This design was run with a modified .lib file in place of the original IHP SG13G2 PDK's. Gate delays, capacitances and power were changed (see the excerpt below), so these are not the results of the original IHP SG13G2. The PDK's .lef, .gds and wire RC files are unchanged.

File: src/rtl/axis_mux_pkg.sv
// axis_mux_pkg
//   Shared types and helpers for the AXI4-Stream packet multiplexer.
//   - mux_state_e : arbiter states (IDLE, LOCK)
//   - clog2_min1  : $clog2 clamped to at least 1 bit
//   - rr_pick     : round-robin winner search starting at ptr+1
package axis_mux_pkg;

    // Upper bound on channel count accepted by rr_pick's valid vector.
    localparam int MAX_NCH = 64;

    typedef enum logic {
        IDLE = 1'b0,
        LOCK = 1'b1
    } mux_state_e;

    function automatic int clog2_min1(input int n);
        return (n <= 1) ? 1 : $clog2(n);
    endfunction

    // First set bit of valid[0..n-1] searched from ptr+1 upward, wrapping.
    // ptr itself is visited last, so the previous winner has lowest priority.
    function automatic int rr_pick(input logic [MAX_NCH-1:0] valid,
                                   input int ptr, input int n);
        int   idx;
        int   win;
        logic found;
        win   = 0;
        found = 1'b0;
        for (int k = 1; k <= n; k++) begin
            idx = ptr + k;
            if (idx >= n) idx = idx - n;
            if (!found && valid[idx]) begin
                win   = idx;
                found = 1'b1;
            end
        end
        return win;
    endfunction

endpackage

File: src/rtl/axis_skid_buffer.sv
// axis_skid_buffer
//   Two-entry output buffer with registered outputs. The producer must only
//   push while o_full is low; pop happens on o_valid && i_ready.
//   Ports:
//     i_clk, i_rst (sync, active-high), i_en (clock enable)
//     i_push, i_data  : write side
//     i_ready         : downstream ready
//     o_valid, o_data : read side (head entry)
//     o_full          : both entries occupied
module axis_skid_buffer #(
    parameter int PW = 8
) (
    input  logic          i_clk,
    input  logic          i_rst,
    input  logic          i_en,
    input  logic          i_push,
    input  logic [PW-1:0] i_data,
    input  logic          i_ready,
    output logic          o_valid,
    output logic [PW-1:0] o_data,
    output logic          o_full
);

    logic [PW-1:0] r_head;
    logic [PW-1:0] r_tail;
    logic [1:0]    r_cnt;
    logic          w_pop;

    assign w_pop   = (r_cnt != 2'd0) && i_ready;
    assign o_valid = (r_cnt != 2'd0);
    assign o_full  = (r_cnt == 2'd2);
    assign o_data  = r_head;

    always_ff @(posedge i_clk) begin
        if (i_rst) begin
            r_head <= '0;
            r_tail <= '0;
            r_cnt  <= 2'd0;
        end else if (i_en) begin
            case ({i_push, w_pop})
                2'b11: begin
                    // Count unchanged; the new beat lands behind whatever remains.
                    if (r_cnt == 2'd1) begin
                        r_head <= i_data;
                    end else begin
                        r_head <= r_tail;
                        r_tail <= i_data;
                    end
                end
                2'b10: begin
                    if (r_cnt == 2'd0) r_head <= i_data;
                    else               r_tail <= i_data;
                    r_cnt <= r_cnt + 2'd1;
                end
                2'b01: begin
                    // Draining the last entry leaves the head value in place.
                    if (r_cnt == 2'd2) r_head <= r_tail;
                    r_cnt <= r_cnt - 2'd1;
                end
                default: ;
            endcase
        end
    end

endmodule

File: src/rtl/axis_packet_mux.sv
// axis_packet_mux
//   NCH-channel AXI4-Stream packet multiplexer, round-robin at packet
//   granularity, with a 2-entry registered output buffer.
//   Ports:
//     aclk, areset (sync, active-high), aclken (clock enable)
//     s_axi_*      : NCH slave streams, channel i at [i*W +: W]
//     m_axi_*      : merged master stream (registered)
//     grant_active : a packet is locked
//     grant_idx    : currently or last granted channel
//     m_axi_tid    : source channel of the output beat (AXIS_MUX_TID_EN only)
//   Optional build macro: AXIS_MUX_TID_EN.
module axis_packet_mux
    import axis_mux_pkg::*;
#(
    parameter  int NCH   = 4,
    parameter  int DSIZE = 32,
    parameter  int USIZE = 1,
    localparam int CHW   = clog2_min1(NCH)
) (
    input  logic                   aclk,
    input  logic                   areset,
    input  logic                   aclken,
    input  logic [NCH*DSIZE-1:0]   s_axi_tdata,
    input  logic [NCH*USIZE-1:0]   s_axi_tuser,
    input  logic [NCH-1:0]         s_axi_tvalid,
    input  logic [NCH-1:0]         s_axi_tlast,
    output logic [NCH-1:0]         s_axi_tready,
    output logic [DSIZE-1:0]       m_axi_tdata,
    output logic [USIZE-1:0]       m_axi_tuser,
    output logic                   m_axi_tvalid,
    output logic                   m_axi_tlast,
    input  logic                   m_axi_tready,
`ifdef AXIS_MUX_TID_EN
    output logic [CHW-1:0]         m_axi_tid,
`endif
    output logic                   grant_active,
    output logic [CHW-1:0]         grant_idx
);

`ifdef AXIS_MUX_TID_EN
    localparam int PW = USIZE + 1 + DSIZE + CHW;
`else
    localparam int PW = USIZE + 1 + DSIZE;
`endif

    mux_state_e     r_state, w_state_nxt;
    logic [CHW-1:0] r_ptr, w_ptr_nxt;
    logic [CHW-1:0] r_grant, w_grant_nxt;
    logic [CHW-1:0] w_win;
    logic           w_skid_full;
    logic           w_rdy;
    logic           w_accept;
    logic [DSIZE-1:0] w_data;
    logic [USIZE-1:0] w_user;
    logic           w_last;
    logic [PW-1:0]  w_push_data;
    logic [PW-1:0]  w_out_data;

    assign w_win  = CHW'(rr_pick(MAX_NCH'(s_axi_tvalid), int'(r_ptr), NCH));
    assign w_data = s_axi_tdata[r_grant*DSIZE +: DSIZE];
    assign w_user = s_axi_tuser[r_grant*USIZE +: USIZE];
    assign w_last = s_axi_tlast[r_grant];
    // Ready only looks at registered state plus the enable/reset qualifiers.
    assign w_rdy  = aclken && !areset && !w_skid_full;

    always_comb begin
        w_state_nxt  = r_state;
        w_ptr_nxt    = r_ptr;
        w_grant_nxt  = r_grant;
        s_axi_tready = '0;
        w_accept     = 1'b0;
        case (r_state)
            IDLE: begin
                if (|s_axi_tvalid) begin
                    w_grant_nxt = w_win;
                    w_state_nxt = LOCK;
                end
            end
            LOCK: begin
                s_axi_tready[r_grant] = w_rdy;
                w_accept = s_axi_tvalid[r_grant] && w_rdy;
                if (w_accept && w_last) begin
                    w_state_nxt = IDLE;
                    w_ptr_nxt   = r_grant;
                end
            end
            default: w_state_nxt = IDLE;
        endcase
    end

    always_ff @(posedge aclk) begin
        if (areset) begin
            r_state <= IDLE;
            r_ptr   <= CHW'(NCH - 1);
            r_grant <= '0;
        end else if (aclken) begin
            r_state <= w_state_nxt;
            r_ptr   <= w_ptr_nxt;
            r_grant <= w_grant_nxt;
        end
    end

    assign grant_active = (r_state == LOCK);
    assign grant_idx    = r_grant;

`ifdef AXIS_MUX_TID_EN
    assign w_push_data = {w_user, w_last, w_data, r_grant};
    assign {m_axi_tuser, m_axi_tlast, m_axi_tdata, m_axi_tid} = w_out_data;
`else
    assign w_push_data = {w_user, w_last, w_data};
    assign {m_axi_tuser, m_axi_tlast, m_axi_tdata} = w_out_data;
`endif

    axis_skid_buffer #(
        .PW (PW)
    ) u_skid (
        .i_clk   (aclk),
        .i_rst   (areset),
        .i_en    (aclken),
        .i_push  (w_accept),
        .i_data  (w_push_data),
        .i_ready (m_axi_tready),
        .o_valid (m_axi_tvalid),
        .o_data  (w_out_data),
        .o_full  (w_skid_full)
    );

endmodule

File: config.mk
export PLATFORM = ihp-sg13g2
export DESIGN_NAME = axis_packet_mux
export DESIGN_NICKNAME = d
export VERILOG_FILES = /design/src/rtl/axis_mux_pkg.sv /design/src/rtl/axis_skid_buffer.sv /design/src/rtl/axis_packet_mux.sv
export SDC_FILE = /design/constraint.sdc
export NUM_CORES = 1
export LEC_CHECK = 0
export BUFFER_PORTS_ARGS = -buffer_cell sg13g2_buf_2
export CORE_MARGIN = 20
export CORE_UTILIZATION = 52
export CTS_BUF_LIST = sg13g2_buf_16
export CTS_CLUSTER_DIAMETER = 50
export DETAILED_ROUTE_END_ITERATION = 8
export GPL_TIMING_DRIVEN = 0
export LIB_FILES = /design/modified/sg13g2_stdcell_typ_1p20V_25C.lib
export PLACE_DENSITY_LB_ADDON = 0.15
export SYNTH_ARGS = -nofsm -noshare
export SYNTH_HDL_FRONTEND = slang
export SYNTH_SLANG_ARGS = --single-unit
File: constraint.sdc
create_clock -name aclk -period 2.15 [get_ports aclk]
set_input_delay 0.645 -clock aclk [delete_from_list [all_inputs] [get_ports aclk]]
set_output_delay 0.645 -clock aclk [all_outputs]
set_load 0.1 [all_outputs]
File: ihp-sg13g2_excerpts/config.mk
# From ihp-sg13g2/config.mk (excerpt)
# A value set with ?= is a default, which the design's own settings replace.
export DONT_USE_CELLS += \
sg13g2_lgcp_1 \
sg13g2_sighold \
sg13g2_slgcp_1 \
sg13g2_dfrbp_2
export IO_PLACER_V ?= Metal2
export IO_PLACER_H ?= Metal3
export MIN_ROUTING_LAYER    ?= Metal2
export MAX_ROUTING_LAYER    ?= Metal5
File: ihp-sg13g2_excerpts/tech.lef
# From ihp-sg13g2/lef/sg13g2_tech.lef (excerpt)
LAYER Metal1
  TYPE ROUTING ;
  DIRECTION HORIZONTAL ;
  PITCH 0.42 ;
  WIDTH 0.16 ;
END Metal1
LAYER Metal2
  TYPE ROUTING ;
  DIRECTION VERTICAL ;
  PITCH 0.48 ;
  WIDTH 0.20 ;
END Metal2
LAYER Metal3
  TYPE ROUTING ;
  DIRECTION HORIZONTAL ;
  PITCH 0.42 ;
  WIDTH 0.20 ;
END Metal3
LAYER Metal4
  TYPE ROUTING ;
  DIRECTION VERTICAL ;
  PITCH 0.48 ;
  WIDTH 0.20 ;
END Metal4
LAYER Metal5
  TYPE ROUTING ;
  DIRECTION HORIZONTAL ;
  PITCH 0.42 ;
  WIDTH 0.20 ;
END Metal5
# From ihp-sg13g2/lef/sg13g2_stdcell.lef (excerpt)
SITE CoreSite
  CLASS CORE ;
  SIZE 0.48 BY 3.78 ;
END CoreSite
File: ihp-sg13g2_excerpts/setRC.tcl
# From ihp-sg13g2/setRC.tcl (excerpt)
# kohm/um and pF/um, for estimates until the routed wires are extracted.
set_layer_rc -layer Metal2 -resistance 2.53519E-03 -capacitance 1.69121E-04
set_layer_rc -layer Metal3 -resistance 1.54329E-03 -capacitance 1.82832E-04
set_layer_rc -layer Metal4 -resistance 6.31424E-04 -capacitance 1.66454E-04
set_layer_rc -layer Metal5 -resistance 6.84051E-04 -capacitance 8.57431E-05
set_wire_rc -signal -resistance 2.07259E-03 -capacitance 1.73072E-04
set_wire_rc -clock -resistance 2.48603E-03 -capacitance 1.44812E-04
File: ihp-sg13g2_excerpts/modified/cells.lib
/* modified .lib (not the original values) */
/* Excerpt of the modified library that the flow read. It holds, for a selection of cell families,
   the type with the most total area after synthesis of the first run. Some cells of the worst setup
   path after synthesis of the first run are included. Some of that path's arcs have their delay
   table, with only the index points near the path's slews and loads. The other tables are samples,
   cut to their first index points. Other cells, attributes and tables are omitted. */
/* /design/modified/sg13g2_stdcell_typ_1p20V_25C.lib (modified) */
library (sg13g2_stdcell_typ_1p20V_25C) {
  delay_model : table_lookup;
  capacitive_load_unit (1,pf);
  leakage_power_unit : "1pW";
  time_unit : "1ns";
  voltage_unit : "1V";
  nom_voltage : 1.2;
  power_lut_template (POWER_7x7ds1) {
    variable_1 : input_transition_time;
    variable_2 : total_output_net_capacitance;
  }
  lu_table_template (TIMING_DELAY_7x7ds1) {
    variable_1 : input_net_transition;
    variable_2 : total_output_net_capacitance;
  }
  power_lut_template (passive_POWER_7x1ds1) {
    variable_1 : input_transition_time;
  }
  cell (sg13g2_a221oi_1) {
    area : 14.5152;
    cell_leakage_power : 89.9779;
    pin (Y) {
      direction : "output";
      function : "!((A1*A2)+(B1*B2)+C1)";
      timing () {
        related_pin : "A1";
        timing_sense : negative_unate;
        timing_type : combinational;
        cell_rise (TIMING_DELAY_7x7ds1) {
          index_1 ("0.0186, 0.0966");
          index_2 ("0.001, 0.0234, 0.039");
          values ( \
            "0.111062, 0.319644, 0.462718", \
            "0.140542, 0.351312, 0.494742" \
          );
        }
      }
    }
    pin (A1) {
      direction : "input";
      capacitance : 0.00299622;
      rise_capacitance : 0.00297066;
      fall_capacitance : 0.00302177;
    }
    pin (A2) {
      direction : "input";
      capacitance : 0.00303249;
      rise_capacitance : 0.00308127;
      fall_capacitance : 0.00298373;
    }
    pin (B1) {
      direction : "input";
      capacitance : 0.00295378;
      rise_capacitance : 0.00294537;
      fall_capacitance : 0.00296218;
    }
    pin (B2) {
      direction : "input";
      capacitance : 0.0030508;
      rise_capacitance : 0.0031161;
      fall_capacitance : 0.0029855;
    }
    pin (C1) {
      direction : "input";
      capacitance : 0.00288446;
      rise_capacitance : 0.0029627;
      fall_capacitance : 0.00280621;
    }
  }
  cell (sg13g2_and4_1) {
    area : 14.5152;
    cell_leakage_power : 78.9927;
    pin (X) {
      direction : "output";
      function : "(A*B*C*D)";
      timing () {
        related_pin : "A";
        timing_sense : positive_unate;
        timing_type : combinational;
        cell_rise (TIMING_DELAY_7x7ds1) {
          index_1 ("0.0186, 0.0966");
          index_2 ("0.001, 0.0234");
          values ( \
            "0.159296, 0.27531", \
            "0.201404, 0.318378" \
          );
        }
      }
    }
    pin (A) {
      direction : "input";
      capacitance : 0.00239347;
      rise_capacitance : 0.00237996;
      fall_capacitance : 0.00240697;
    }
    pin (B) {
      direction : "input";
      capacitance : 0.00252075;
      rise_capacitance : 0.00255556;
      fall_capacitance : 0.00248592;
    }
    pin (C) {
      direction : "input";
      capacitance : 0.0025161;
      rise_capacitance : 0.00256032;
      fall_capacitance : 0.00247188;
    }
    pin (D) {
      direction : "input";
      capacitance : 0.00252414;
      rise_capacitance : 0.00257789;
      fall_capacitance : 0.00247038;
    }
  }
  cell (sg13g2_buf_1) {
    area : 7.2576;
    cell_leakage_power : 66.1902;
    pin (X) {
      direction : "output";
      function : "A";
    }
    pin (A) {
      direction : "input";
      capacitance : 0.00169754;
      rise_capacitance : 0.00171955;
      fall_capacitance : 0.00167554;
    }
  }
  cell (sg13g2_buf_2) {
    area : 9.072;
    pin (X) {
      direction : "output";
      function : "A";
      timing () {
        related_pin : "A";
        timing_sense : positive_unate;
        timing_type : combinational;
        cell_rise (TIMING_DELAY_7x7ds1) {
          index_1 ("0.0186, 0.0966");
          index_2 ("0.078, 0.1296");
          values ( \
            "0.158069, 0.224984", \
            "0.193849, 0.260717" \
          );
        }
      }
    }
    pin (A) {
      direction : "input";
      capacitance : 0.00196444;
      rise_capacitance : 0.00199725;
      fall_capacitance : 0.00193164;
    }
  }
  cell (sg13g2_dfrbpq_1) {
    area : 48.9888;
    cell_leakage_power : 214.417;
    pin (Q) {
      direction : "output";
      function : "IQ";
      timing () {
        related_pin : "CLK";
        timing_sense : non_unate;
        timing_type : rising_edge;
        cell_rise (TIMING_DELAY_7x7ds1) {
          index_1 ("0.0186, 0.0966, 0.174");
          index_2 ("0.0648, 0.108");
          values ( \
            "0.41756, 0.565792", \
            "0.464561, 0.612891", \
            "0.496213, 0.644497" \
          );
        }
      }
    }
    pin (CLK) {
      direction : "input";
      capacitance : 0.00238192;
      rise_capacitance : 0.00255364;
      fall_capacitance : 0.00218159;
      internal_power () {
        rise_power (passive_POWER_7x1ds1) {
          index_1 ("0.0186, 0.0966, 0.174");
          values ( \
            "0.0102735, 0.00991427, 0.00993882" \
          );
        }
      }
    }
    pin (D) {
      direction : "input";
      capacitance : 0.00122087;
      rise_capacitance : 0.0012122;
      fall_capacitance : 0.00122956;
    }
    pin (RESET_B) {
      direction : "input";
      capacitance : 0.00437453;
      rise_capacitance : 0.00438307;
      fall_capacitance : 0.00436741;
    }
    ff (IQ,IQN) {
      clear : "RESET_B'";
      clocked_on : "CLK";
      next_state : "D";
    }
  }
  cell (sg13g2_inv_1) {
    area : 5.4432;
    cell_leakage_power : 30.8716;
    pin (Y) {
      direction : "output";
      function : "!(A)";
      timing () {
        related_pin : "A";
        timing_sense : negative_unate;
        timing_type : combinational;
        cell_fall (TIMING_DELAY_7x7ds1) {
          index_1 ("0.0966, 0.174, 0.3294");
          index_2 ("0.001, 0.0234");
          values ( \
            "0.0373031, 0.110779", \
            "0.0473824, 0.142781", \
            "0.06013, 0.19067" \
          );
        }
      }
    }
    pin (A) {
      direction : "input";
      capacitance : 0.00260938;
      rise_capacitance : 0.00265647;
      fall_capacitance : 0.0025623;
    }
  }
  cell (sg13g2_mux4_1) {
    area : 38.1024;
    cell_leakage_power : 278.985;
    pin (X) {
      direction : "output";
      function : "(A0*(!S0*!S1))+(A1*(S0*!S1))+(A2*(!S0*S1))+(A3*(S0*S1))";
      timing () {
        related_pin : "A0";
        timing_sense : positive_unate;
        timing_type : combinational;
        cell_rise (TIMING_DELAY_7x7ds1) {
          index_1 ("0.0186, 0.0966, 0.174");
          index_2 ("0.001, 0.0234");
          values ( \
            "0.202115, 0.319247", \
            "0.250556, 0.367887", \
            "0.291064, 0.409789" \
          );
        }
      }
      internal_power () {
        related_pin : "S1";
        rise_power (POWER_7x7ds1) {
          index_1 ("0.0186, 0.0966");
          index_2 ("0.001, 0.0234");
          values ( \
            "0.00713901, 0.00742624", \
            "0.00742068, 0.00776858" \
          );
        }
      }
    }
    pin (A0) {
      direction : "input";
      capacitance : 0.00311629;
      rise_capacitance : 0.00316499;
      fall_capacitance : 0.00306759;
    }
    pin (A1) {
      direction : "input";
      capacitance : 0.00309091;
      rise_capacitance : 0.00313662;
      fall_capacitance : 0.00304521;
    }
    pin (A2) {
      direction : "input";
      capacitance : 0.00311478;
      rise_capacitance : 0.00316154;
      fall_capacitance : 0.00306802;
    }
    pin (A3) {
      direction : "input";
      capacitance : 0.00318395;
      rise_capacitance : 0.0032294;
      fall_capacitance : 0.00313849;
    }
    pin (S0) {
      direction : "input";
      capacitance : 0.00923863;
      rise_capacitance : 0.0110103;
      fall_capacitance : 0.00746693;
    }
    pin (S1) {
      direction : "input";
      capacitance : 0.00562022;
      rise_capacitance : 0.0056821;
      fall_capacitance : 0.00555834;
    }
  }
  cell (sg13g2_nand2_1) {
    area : 7.2576;
    cell_leakage_power : 39.8103;
    pin (Y) {
      direction : "output";
      function : "!(A*B)";
      timing () {
        related_pin : "A";
        timing_sense : negative_unate;
        timing_type : combinational;
        cell_rise (TIMING_DELAY_7x7ds1) {
          index_1 ("0.0186, 0.0966");
          index_2 ("0.001, 0.0234, 0.039");
          values ( \
            "0.0286247, 0.109444, 0.163921", \
            "0.0550691, 0.163186, 0.219607" \
          );
        }
      }
      internal_power () {
        related_pin : "B";
        rise_power (POWER_7x7ds1) {
          index_1 ("0.0186, 0.0966");
          index_2 ("0.001, 0.0234, 0.039");
          values ( \
            "0.00324167, 0.00348686, 0.00344584", \
            "0.00298816, 0.00326064, 0.00326927" \
          );
        }
      }
    }
    pin (A) {
      direction : "input";
      capacitance : 0.00239532;
      rise_capacitance : 0.00242994;
      fall_capacitance : 0.0023607;
    }
    pin (B) {
      direction : "input";
      capacitance : 0.00247184;
      rise_capacitance : 0.0025697;
      fall_capacitance : 0.00237397;
    }
  }
  cell (sg13g2_nor3_1) {
    area : 9.072;
    cell_leakage_power : 38.0336;
    pin (Y) {
      direction : "output";
      function : "!(A+B+C)";
      timing () {
        related_pin : "B";
        timing_sense : negative_unate;
        timing_type : combinational;
        cell_rise (TIMING_DELAY_7x7ds1) {
          index_1 ("0.0186, 0.0966");
          index_2 ("0.0648, 0.108");
          values ( \
            "1.05568, 1.68576", \
            "1.10547, 1.73668" \
          );
        }
      }
    }
    pin (A) {
      direction : "input";
      capacitance : 0.002469;
      rise_capacitance : 0.00243551;
      fall_capacitance : 0.00250249;
    }
    pin (B) {
      direction : "input";
      capacitance : 0.00247825;
      rise_capacitance : 0.00247037;
      fall_capacitance : 0.00248614;
    }
    pin (C) {
      direction : "input";
      capacitance : 0.00237698;
      rise_capacitance : 0.00244047;
      fall_capacitance : 0.0023135;
    }
  }
  cell (sg13g2_o21ai_1) {
    area : 9.072;
    cell_leakage_power : 67.1192;
    pin (Y) {
      direction : "output";
      function : "!((A1+A2)*B1)";
      timing () {
        related_pin : "A1";
        timing_sense : negative_unate;
        timing_type : combinational;
        cell_rise (TIMING_DELAY_7x7ds1) {
          index_1 ("0.0186, 0.0966");
          index_2 ("0.001, 0.0234");
          values ( \
            "0.0942465, 0.315314", \
            "0.134441, 0.361005" \
          );
        }
      }
    }
    pin (A1) {
      direction : "input";
      capacitance : 0.00333783;
      rise_capacitance : 0.00342954;
      fall_capacitance : 0.00324613;
    }
    pin (A2) {
      direction : "input";
      capacitance : 0.00330719;
      rise_capacitance : 0.00349226;
      fall_capacitance : 0.00312212;
    }
    pin (B1) {
      direction : "input";
      capacitance : 0.00317753;
      rise_capacitance : 0.00326662;
      fall_capacitance : 0.00308844;
    }
  }
  cell (sg13g2_or2_1) {
    area : 9.072;
    cell_leakage_power : 41.3622;
    pin (X) {
      direction : "output";
      function : "(A+B)";
      timing () {
        related_pin : "A";
        timing_sense : positive_unate;
        timing_type : combinational;
        cell_rise (TIMING_DELAY_7x7ds1) {
          index_1 ("0.0186, 0.0966");
          index_2 ("0.001, 0.0234");
          values ( \
            "0.052421, 0.113777", \
            "0.0869833, 0.148826" \
          );
        }
      }
    }
    pin (A) {
      direction : "input";
      capacitance : 0.002765;
      rise_capacitance : 0.00275442;
      fall_capacitance : 0.00277557;
    }
    pin (B) {
      direction : "input";
      capacitance : 0.00257277;
      rise_capacitance : 0.00263084;
      fall_capacitance : 0.0025147;
    }
  }
  cell (sg13g2_tiehi) {
    area : 7.2576;
    cell_leakage_power : 21.4845;
    pin (L_HI) {
      direction : "output";
      function : "1";
    }
  }
  cell (sg13g2_xnor2_1) {
    area : 14.5152;
    cell_leakage_power : 103.227;
    pin (Y) {
      direction : "output";
      function : "!(A^B)";
      timing () {
        related_pin : "A";
        timing_sense : non_unate;
        timing_type : combinational;
        cell_rise (TIMING_DELAY_7x7ds1) {
          index_1 ("0.0186, 0.0966, 0.174");
          index_2 ("0.001, 0.0234, 0.039");
          values ( \
            "0.0908415, 0.311313, 0.461499", \
            "0.136836, 0.365034, 0.515828", \
            "0.165409, 0.411433, 0.56353" \
          );
        }
      }
    }
    pin (A) {
      direction : "input";
      capacitance : 0.00477852;
      rise_capacitance : 0.00480673;
      fall_capacitance : 0.00475031;
    }
    pin (B) {
      direction : "input";
      capacitance : 0.00432506;
      rise_capacitance : 0.00434317;
      fall_capacitance : 0.00430696;
    }
  }
}
(results with the modified .lib)
# ---- Cells and area after synthesis of the first run, for the excerpt's cell types
# cell n total_area_um2
set synth_cells_by_type {}
lappend synth_cells_by_type {dfrbpq_1 75 3674.2}
lappend synth_cells_by_type {mux4_1 35 1333.6}
lappend synth_cells_by_type {nand2_1 75 544.3}
lappend synth_cells_by_type {a221oi_1 37 537.1}
lappend synth_cells_by_type {inv_1 42 228.6}
lappend synth_cells_by_type {buf_1 26 188.7}
lappend synth_cells_by_type {buf_2 10 90.7}
lappend synth_cells_by_type {nor3_1 6 54.4}
lappend synth_cells_by_type {o21ai_1 4 36.3}
lappend synth_cells_by_type {xnor2_1 2 29.0}
lappend synth_cells_by_type {or2_1 2 18.1}
lappend synth_cells_by_type {and4_1 1 14.5}
lappend synth_cells_by_type {tiehi 1 7.3}
lappend synth_cells_by_type {{other types (15)} 152 1723.6}
lappend synth_cells_by_type {{all cells} 468 8480.5}

# ---- Worst setup path after synthesis of the first run, arc by arc
# No wires, ideal clock.
dict set report synth_launch {
  path_type {flip-flop to output port}
  launch_clock_arrival_ns 0.0000
}
# cell pins edge_in_out in_slew_ns fanout load_cap_pF cell_delay_ns
set synth_path_arcs {}
lappend synth_path_arcs {dfrbpq_1 {CLK -> Q} {rise -> rise} 0.0000 2 0.1065 0.5495}
lappend synth_path_arcs {buf_8 {A -> X} {rise -> rise} 0.5411 4 0.0257 0.1848}
lappend synth_path_arcs {buf_2 {A -> X} {rise -> rise} 0.0450 10 0.0918 0.1881}
lappend synth_path_arcs {buf_1 {A -> X} {rise -> rise} 0.1814 10 0.0638 0.2649}
lappend synth_path_arcs {inv_1 {A -> Y} {rise -> fall} 0.2482 2 0.0050 0.0735}
lappend synth_path_arcs {nor3_1 {B -> Y} {fall -> rise} 0.0552 1 0.1000 1.5929}
dict set report synth_path_end {
  t_arrival_ns 2.8537
  required_time_ns 1.5050
  path_slack_ns -1.3487
}

(results with the modified .lib)
==> metrics.txt, run 1 <==
status complete, but fails checks; failing checks max-fanout violations; Ports between 150 and 200; Via density around 5.8; CTS tree done; CP cell instances buf_16, nand3b_1, nand2b_2, nor3_2, buf_8; NumNets Final ~940; initial antenna violation count 0; via count 4675; Reg clk slew, reported paths 0.02 ns; setup TNS 0 ns; PD cells roughly 340 mW/mm^2; most common cell after layout, fill and taps aside buf_2; Metal3 Use GR 0.160; WP depth 5; Tightest Pin Transition 0.434 ns; Area growth, synth to finish 47.1%; Min-Delay Path Class flop to flop; hold_sp u_skid.o_data[25]; CP Capture Type output port; final worst slack about 0.024 ns; Filler cells approximately 650; Arr. time, crit path around 1.5 ns; busiest grt layer Metal2; clk_skew 0.00660 ns; Hold Path Depth 2; total gr overflow 0; DR iter-0 viols between 200 and 300; Max H-tree Level 4; Synth area leader dfrbpq_1; Die H between 150 and 200 um; drt pass-1 iters 4; wire per inst 29.3 um; WL Metal4 about 950 um; Required @ worst endpoint 1.50 ns; Overall Power between 4000 and 5000 uW; Slew Viols, Final 0; clock sink count between 70 and 80; Syn Inst Count about 470; Crit path largest cell delay between 0.2 and 0.25 ns; Slew headroom 0.827; DRC errors left 0; reg2reg setup slack 0.19 ns; CP top delay family simple AND/OR/NAND/NOR gates; Hold Slack between 0.3 and 0.4 ns; Final GP Congestion a little under 0.6; Yosys warning total 1; Max Cap Viol 0; Post-Syn Area per Cell between 15 and 20 sq um; Root Driver buf_16; vias in the first global route ~4.7k; final setup violation count 0; most frequent cells in the layout buf_2 (194), nand2_1 (75), tiehi (75), dfrbpq_1 (72), inv_1 (57); maximum vdd drop slightly below 7000 uV; Seq/Total Area, Yosys 0.433; first-pass GRT wire length 34.5 mm; pre-CTS worst setup slack -0.789 ns; library cells used by synthesis 28; fin crit period roughly 2.1 ns; synthesized area about 0.0085 sq mm; R2R depth 12; f_max between 400 and 500 MHz; RR Startpoint grant_active; Setup crit start kind primary input; Die Footprint 0.0281 sq mm; CTS Buf Count 17; IO buf count between 150 and 200; GRT Total Usage 0.110; Worst setup startpoint areset; Initial Util 0.534; worst-case clock buffer depth 2; post-synth top area share 0.433; ANT cells 0; kind of critical path primary input to output port; Site Rows 33; WL final between 20 and 25 mm; Die W roughly 170 um; Metal4 Usage GRT 0.00307; share of layout cells above drive strength 1 0.349; unrepaired setup endpoints after global routing true; final hold violation count 0; GR Util Metal2 0.295; register bit total from synthesis 75; hold buffers post-CTS 0; tap cell count 0; DRT Metal2 WL approximately 13 mm; Static Leak 0.151 uW; hpwl dp about 19 mm; largest net degree at the start of global routing 17; Slowest-stage cell, CP nand2b_2; Metal3 WL post-DR ~9.6 mm; Max FO, Critical Path 5; antenna viol nets, final 0; clock latency on the worst-skew pair around 0.17 ns; number of max-fanout violations in the final report 1; Core Area about 0.016 sq mm; top cells by area, synth dfrbpq_1 (43%), mux4_1 (16%), nand2_1 (6.4%); crit path buf inv count 2; period utilization 0.989
[power by group]
group | switching [uW] | internal (uW)
registers | 8.33 | 1790
logic | 288 | 301
clock network | 427 | 1370
[per-stage QoR]
step | instance area, sq um | util | std cells
CTS | 12100 | 0.764 | 796
detailed placement | 11000 | 0.695 | 759
global placement | 10800 | 0.678 | 722
global route | 12500 | 0.786 | 812
floorplan | 9120 | - | 542
finish | 12500 | 0.786 | 812
[worst reg2reg max path: cells and delay by family (launching register included)]
kind            cells  stage delay [ns]
buf+inv             7             0.72
compound gates      1             0.09
simple gates        4             0.78
flops               1             0.23
[final timing paths]
path                  endpoint
max reg2reg  u_skid.r_tail[22]
min reg2reg  u_skid.o_data[25]
min          u_skid.o_data[25]
max            s_axi_tready[2]
[sequential cells by signal, indices dropped and copies added, names as in the netlist]
name / count
r_ptr: 2
u_skid.o_data: 34
grant_active: 1
u_skid.r_cnt: 2
grant_idx: 2
u_skid.r_tail: 34
[routing by layer]
layer	share of wire	vias to the layer above
Metal1	-	2365
Metal2	0.56	2155
Metal3	0.40	153
Metal4	0.040	2
Metal5	0.00025	-
[Yosys cell counts]
cell type  number
a21o_1          1
a21oi_1        56
a21oi_2        20
a221oi_1       37
a22oi_1         1
and2_1          1
and4_1          1
buf_1          26
buf_16          3
buf_2          10
buf_4          10
buf_8           3
dfrbpq_1       75
inv_1          42
mux2_1          2
mux4_1         35
nand2_1        75
nand2b_1       39
nand3b_1        2
nand4_1         2
nor2_1          6
nor2b_1         3
nor3_1          6
nor4_1          3
o21ai_1         4
or2_1           2
tiehi           1
xnor2_1         2
[kinds of logic (layout without fill, tap and decap cells)]
family,Yosys count,count (layout),synth area share
other,1,75,0.000856
muxes,37,37,0.162
xor gates and xnor gates,2,2,0.00342
and+or+nand+nor,140,140,0.135
buffers and inverters,94,364,0.101
AOI/OAI and AO/OA,119,119,0.165
DFF,75,75,0.433
[repair_timing]
| item | 4_1_cts | 5_1_grt |
|---|---|---|
| pin swaps | 8 | 15 |
| setup buffers | 5 | 16 |
| gates resized for setup | 42 | 26 |
| setup endpoints to repair | 60 | 38 |
[final cells by class]
type / instances / area (sq um) / area share
multi-input cells: 298 / 3980 / 0.319
flip-flops and latches: 75 / 3680 / 0.295
repair buffers: 238 / 2400 / 0.193
plain buffers: 52 / 784 / 0.0628
clock buffers: 17 / 771 / 0.0618
tie cells: 75 / 544 / 0.0436
inverters: 42 / 229 / 0.0183
clock inverters: 15 / 81.6 / 0.00655
No activity file was read; power rests on OpenSTA's default activity.
==> inputs of run 2 (changes only) <==
--- a/config.mk
+++ b/config.mk
@@ -11,9 +11,9 @@
 export CTS_BUF_LIST = sg13g2_buf_16
 export CTS_CLUSTER_DIAMETER = 50
 export DETAILED_ROUTE_END_ITERATION = 8
-export GPL_TIMING_DRIVEN = 0
 export LIB_FILES = /design/modified/sg13g2_stdcell_typ_1p20V_25C.lib
 export PLACE_DENSITY_LB_ADDON = 0.15
 export SYNTH_ARGS = -nofsm -noshare
 export SYNTH_HDL_FRONTEND = slang
+export SYNTH_HIERARCHICAL = 1
 export SYNTH_SLANG_ARGS = --single-unit
(results with the modified .lib)
==> run 2 against run 1 <==
Against the previous run: the run still ends with max-fanout violations unresolved; clock skew increased by 0.0061 ns; clock power hardly changed; hold slack improved by 0.0044 ns; sequential power about the same; area after synthesis grew 0.28%; design area decreased by 7.1%; sequential share of layout area rose by 2.2 points; first-iteration DRC count is 12% lower; die area increased by 0.21%; register-to-register slack improved by 0.04 ns; critical path type unchanged; largest cell class unchanged; highest routed layer is now Metal4.
==> metrics.txt, run 2 <==
kind of critical path primary input to output port; WL Metal4 about 660 um; Synth Flop Type dfrbpq_1; clock latency on the worst-skew pair 0.18 ns; Seq/Total Area, Yosys 0.432; Core Area 0.0159 sq mm; Final GP Congestion 0.604; NumNets Final roughly 920; post-route cell area about 0.012 sq mm; synthesized area 0.00850 sq mm; Required @ worst endpoint ~1.5 ns; Die Footprint between 0.02 and 0.03 sq mm; total gr overflow 0; f_max 476 MHz; Filler cells 742; final setup violation count 0; Syn Inst Count approximately 480; synth cell count leaders a21oi_1 (75), dfrbpq_1 (75), nand2_1 (72), inv_1 (42), a221oi_1 (36); Area growth, synth to finish 36.3%; maximum vdd drop about 13000 uV; CTS tree done; Max H-tree Level 4; Min-Delay Path Class flop to flop; Arr. time, crit path between 1 and 1.5 ns; Metal3 WL post-DR ~8.2 mm; drt pass-1 iters 4; failing checks max-fanout violations; Initial Util 0.534; vias in the first global route ~4.6k; number of max-fanout violations in the final report 1; Die W about 170 um; RR Startpoint u_skid/r_cnt[1]; clock sink count between 70 and 80; register bit total from synthesis 75; Tightest Pin Transition approximately 0.41 ns; post-synth top area share 0.432; IO buf count ~190; hold_sp u_skid/o_data[2]; largest family of logic cells by synthesized area multiplexers; Die H between 150 and 200 um; final hold violation count 0; Slew Viols, Final 0; simple-gate share of the synthesized area 0.149; tap cell count 0; non-filler instance count after layout between 700 and 800; Yosys warning total 4; Post-Syn Area per Cell roughly 18 sq um; Slew headroom 0.835; Worst setup startpoint aclken; Layout Utilization 0.728; compound-cell area share of the yosys netlist 0.155; share of layout cells above drive strength 1 0.288; worst-case clock buffer depth 2; DP Cell Count 760; Max FO, Critical Path 3; DRT Metal2 WL ~12 mm; Max Cap Viol 0; most frequent cells in the layout buf_2 (192), a21oi_1 (75), tiehi (75), dfrbpq_1 (72), nand2_1 (71); Reg clk slew, reported paths 0.02 ns; PD cells roughly 360 mW/mm^2; first-pass GRT wire length 31.6 mm; CTS Buf Count 17; hpwl dp around 17 mm; GRT Total Usage 0.0989; ANT cells 0; via count approximately 4.5k; Post-CTS Setup Inserts 0; CP Capture Type output port; clk_skew approximately 0.013 ns; setup TNS 0 ns; wire per inst 26.5 um; Via density between 5 and 6; max layer used Metal4; Synth area leader dfrbpq_1; antenna viol nets, final 0; fin crit period ~2.1 ns; top cells by area, synth dfrbpq_1 (43%), mux4_1 (16%), a21oi_1 (8.0%); Static Leak between 0.15 and 0.2 uW; status complete, but fails checks; Setup crit start kind primary input; Placed Area approximately 0.011 sq mm; Ports between 150 and 200; DR iter-0 viols roughly 260; Root Driver buf_16; period utilization 0.977; library cells used by synthesis 34; largest net degree at the start of global routing 17; DRC errors left 0; initial antenna violation count 0; WL final 21.0 mm; most common cell after layout, fill and taps aside buf_2; xor/xnor share of the synthesized area 0.00341; mux contribution to synthesized area 0.165; Site Rows 33
[run 2: cell types whose count changed after synthesis, moves of 5 or more]
cell     delta
a21oi_2    -18
a21oi_1    +19
and3_1      +5
buf_1      -10
buf_2       +9
[run 2: final cells by class]
cell class / instances / area, sq um / share of cell area
repair buffers: 256 / 2220 / 0.192
tie cells: 75 / 544 / 0.0470
flip-flops and latches: 75 / 3680 / 0.317
multi-input cells: 312 / 4060 / 0.351
inverters: 42 / 229 / 0.0197
clock inverters: 15 / 81.6 / 0.00704
clock buffers: 17 / 771 / 0.0665
[run 2: repair_timing]
action,CTS,global route
resized for setup,0,5
hold buffers,0,0
endpoints found under the hold margin,0,0
setup endpoints to repair,0,5
[run 2: cell families (layout without fill, tap and decap cells)]
group | after synthesis | in the layout
AO/OA/AOI/OAI | 121 | 121
XOR/XNOR | 2 | 2
buffers and inverters | 90 | 330
flip-flops | 75 | 75
multiplexers | 39 | 39
other | 2 | 75
AND/OR/NAND/NOR | 150 | 150
[run 2: worst paths after layout]
path	to	slack, ns	cells after the start
worst max-delay path	s_axi_tready[1]	0.05	7
worst min-delay path	u_skid/o_data[2]	0.35	2
worst max register to register	u_skid/r_tail[10]	0.23	10
worst min register to register	u_skid/o_data[2]	0.35	2
[run 2: layer usage]
layer	vias up	global-route usage
Metal1	2328	-
Metal2	2023	0.274
Metal3	125	0.135
Metal4	0	0.00453
Metal5	-	0
[run 2: power breakdown]
part	total, uW	switching [uW]	internal [uW]
combinational	541	271	271
sequential	1800	12.4	1790
clock	1800	431	1370
[run 2: through the flow]
stage	power, uW	hold slack (ns)	worst slack (ns)
finish	4140	0.351	0.0488
global route	4240	0.365	-0.0224
CTS	4160	0.353	0.0298
detailed placement	2350	0.342	-0.126
global placement	2340	0.338	0.0306
floorplan	2190	0.337	-0.237
[run 2: critical path, cell delays in order]
cell	delay, ns
buf_2	0.06
nand2_2	0.07
nor3_2	0.14
buf_1	0.12
nand2_2	0.10
nor2_2	0.14
buf_4	0.18
==> inputs of run 3 (changes only) <==
--- a/config.mk
+++ b/config.mk
@@ -7,7 +7,7 @@
 export LEC_CHECK = 0
 export BUFFER_PORTS_ARGS = -buffer_cell sg13g2_buf_2
 export CORE_MARGIN = 20
-export CORE_UTILIZATION = 52
+export CORE_UTILIZATION = 40
 export CTS_BUF_LIST = sg13g2_buf_16
 export CTS_CLUSTER_DIAMETER = 50
 export DETAILED_ROUTE_END_ITERATION = 8
(results with the modified .lib)
==> run 3 against run 2 <==
Against the previous run: the run still ends with max-fanout violations unresolved; sequential power about the same; non-clock buffer count up 2; die area up 23%; first-iteration DRC count up 10%; routed wire length down 1.1%; register-to-register slack better by 0.02 ns; power down 0.34%; design area about the same; global-route usage down 1.8 points; count of clock-buffer cells in the layout unchanged; via count down 2.8%; flip-flop and latch count unchanged.
==> metrics.txt, run 3 (synthesis gave the netlist of run 2 again) <==
status complete, but fails checks; failing checks max-fanout violations; Via density approximately 5.5; Die W ~190 um; CP Capture Type output port; largest net degree at the start of global routing 17; clock sink count 75; Static Leak approximately 0.25 uW; Ports roughly 190; antenna viol nets, final 0; PD cells around 360 mW/mm^2; Overall Power 4130 uW; final setup violation count 0; vias in the first global route 4561; Arr. time, crit path 1.42 ns; Post-CTS Setup Inserts 0; Metal3 WL post-DR between 8 and 9 mm; ANT cells 0; worst reg2reg endpoint u_skid/o_data[28]; Slew Viols, Final 0; maximum vdd drop 10600 uV; hpwl dp 17.5 mm; wire per inst ~26 um; initial antenna violation count 0; Filler cells ~1.2k; R2R depth 11; clock latency on the worst-skew pair approximately 0.17 ns; Setup crit end s_axi_tready[1]; period utilization 0.959; Root Driver buf_16; Max FO, Critical Path 3; via count about 4.4k; Core Area 0.0203 sq mm; share of layout cells above drive strength 1 0.294; f_max 485 MHz; WL Metal4 around 380 um; worst-case clock buffer depth 2; Min-Delay Path Class flop to flop; tap cell count 0; hold buffers post-CTS 0; hold_sp u_skid/o_data[11]; Tightest Pin Transition around 0.31 ns; GRT Total Usage 0.0804; Hold Slack 0.351 ns; Setup crit start kind primary input; CTS tree done; IO buf count 185; Site Rows 37; drt pass-1 iters 4; most common cell after layout, fill and taps aside buf_2; area of the multi-input gates about 0.004 sq mm; Final GP Congestion between 0.5 and 0.6; CTS Buf Count 17; register area around 0.0037 sq mm; Reg clk slew, reported paths about 0.020 ns; Die H roughly 190 um; most frequent cells in the layout buf_2 (199), a21oi_1 (75), tiehi (75), dfrbpq_1 (73), nand2_1 (71); final hold violation count 0; kind of critical path primary input to output port; Required @ worst endpoint about 1.5 ns; DR iter-0 viols between 200 and 300; NumNets Final slightly above 900; Worst setup startpoint aclken; Area growth, synth to finish 36.4%; number of max-fanout violations in the final report 1; DRT Metal2 WL between 10 and 15 mm; Max H-tree Level 4; Initial Util 0.418; reg2reg setup slack 0.25 ns; pre-CTS worst setup slack -0.0786 ns; total gr overflow 0; first-pass GRT wire length around 31 mm; DRC errors left 0; clk_skew 0.00404 ns; Die Footprint roughly 0.035 sq mm; final worst slack ~0.088 ns; RR Startpoint u_skid/r_cnt[1]; unrepaired setup endpoints after global routing false; Slew headroom 0.875; fin crit period between 2 and 2.5 ns; Max Cap Viol 0; WL final approximately 21 mm
-- run 3: changes by cell type in the layout (fill, tap and decap cells not counted), sizes merged --
cell  previous run  this run
buf            273       275
inv             57        56
-- run 3: how the worst min path moves through the flow --
stage                        endpoint  slack, ns  cells past startpoint
CTS                  u_skid/o_data[6]       0.35                      2
global route         u_skid/o_data[6]       0.37                      2
finish              u_skid/o_data[11]       0.35                      2
floorplan           u_skid/r_tail[25]       0.34                      2
global placement     u_skid/o_data[9]       0.34                      2
detailed placement   u_skid/o_data[6]       0.35                      2
-- run 3: metal layers --
layer / track usage / share of wire / vias up
Metal1: - / - / 2343
Metal2: 0.217 / 0.58 / 1922
Metal3: 0.116 / 0.40 / 79
Metal4: 0 / 0.018 / 7
Metal5: 0 / 0.0017 / -
-- run 3: worst max-delay path, stage by stage --
cell and delay [ns]:
buf_2 0.06, nand2_2 0.06, nor3_2 0.14, buf_1 0.12
nand2_2 0.09, nor2_2 0.12, buf_4 0.18
-- run 3: timing repair --
| action | 4_1_cts | 5_1_grt |
|---|---|---|
| gates resized for setup | 0 | 3 |
| endpoints found under the hold margin | 0 | 0 |
| setup endpoints to repair | 0 | 6 |
-- run 3: metrics by stage --
stage / std cells / setup TNS, ns / utilization / instance area [sq um]
floorplan: 552 / -0.685 / - / 9060
global placement: 762 / 0 / 0.528 / 10700
detailed placement: 762 / -0.152 / 0.528 / 10700
CTS: 793 / 0 / 0.570 / 11600
global route: 793 / 0 / 0.570 / 11600
finish: 793 / 0 / 0.570 / 11600
-- run 3: where the power goes --
part           internal [uW]  switching [uW]
Clock                   1370             420
Sequential              1790            12.3
Combinational            272             267
Total                   3430             699
-- run 3: layout make-up --
type / count / share of cell area
multi-input combinational: 312 / 0.349
sequential: 75 / 0.317
timing repair buffer: 258 / 0.194
clock buffer: 17 / 0.0665
tie: 75 / 0.0469
inverter: 42 / 0.0199
clock inverter: 14 / 0.00657
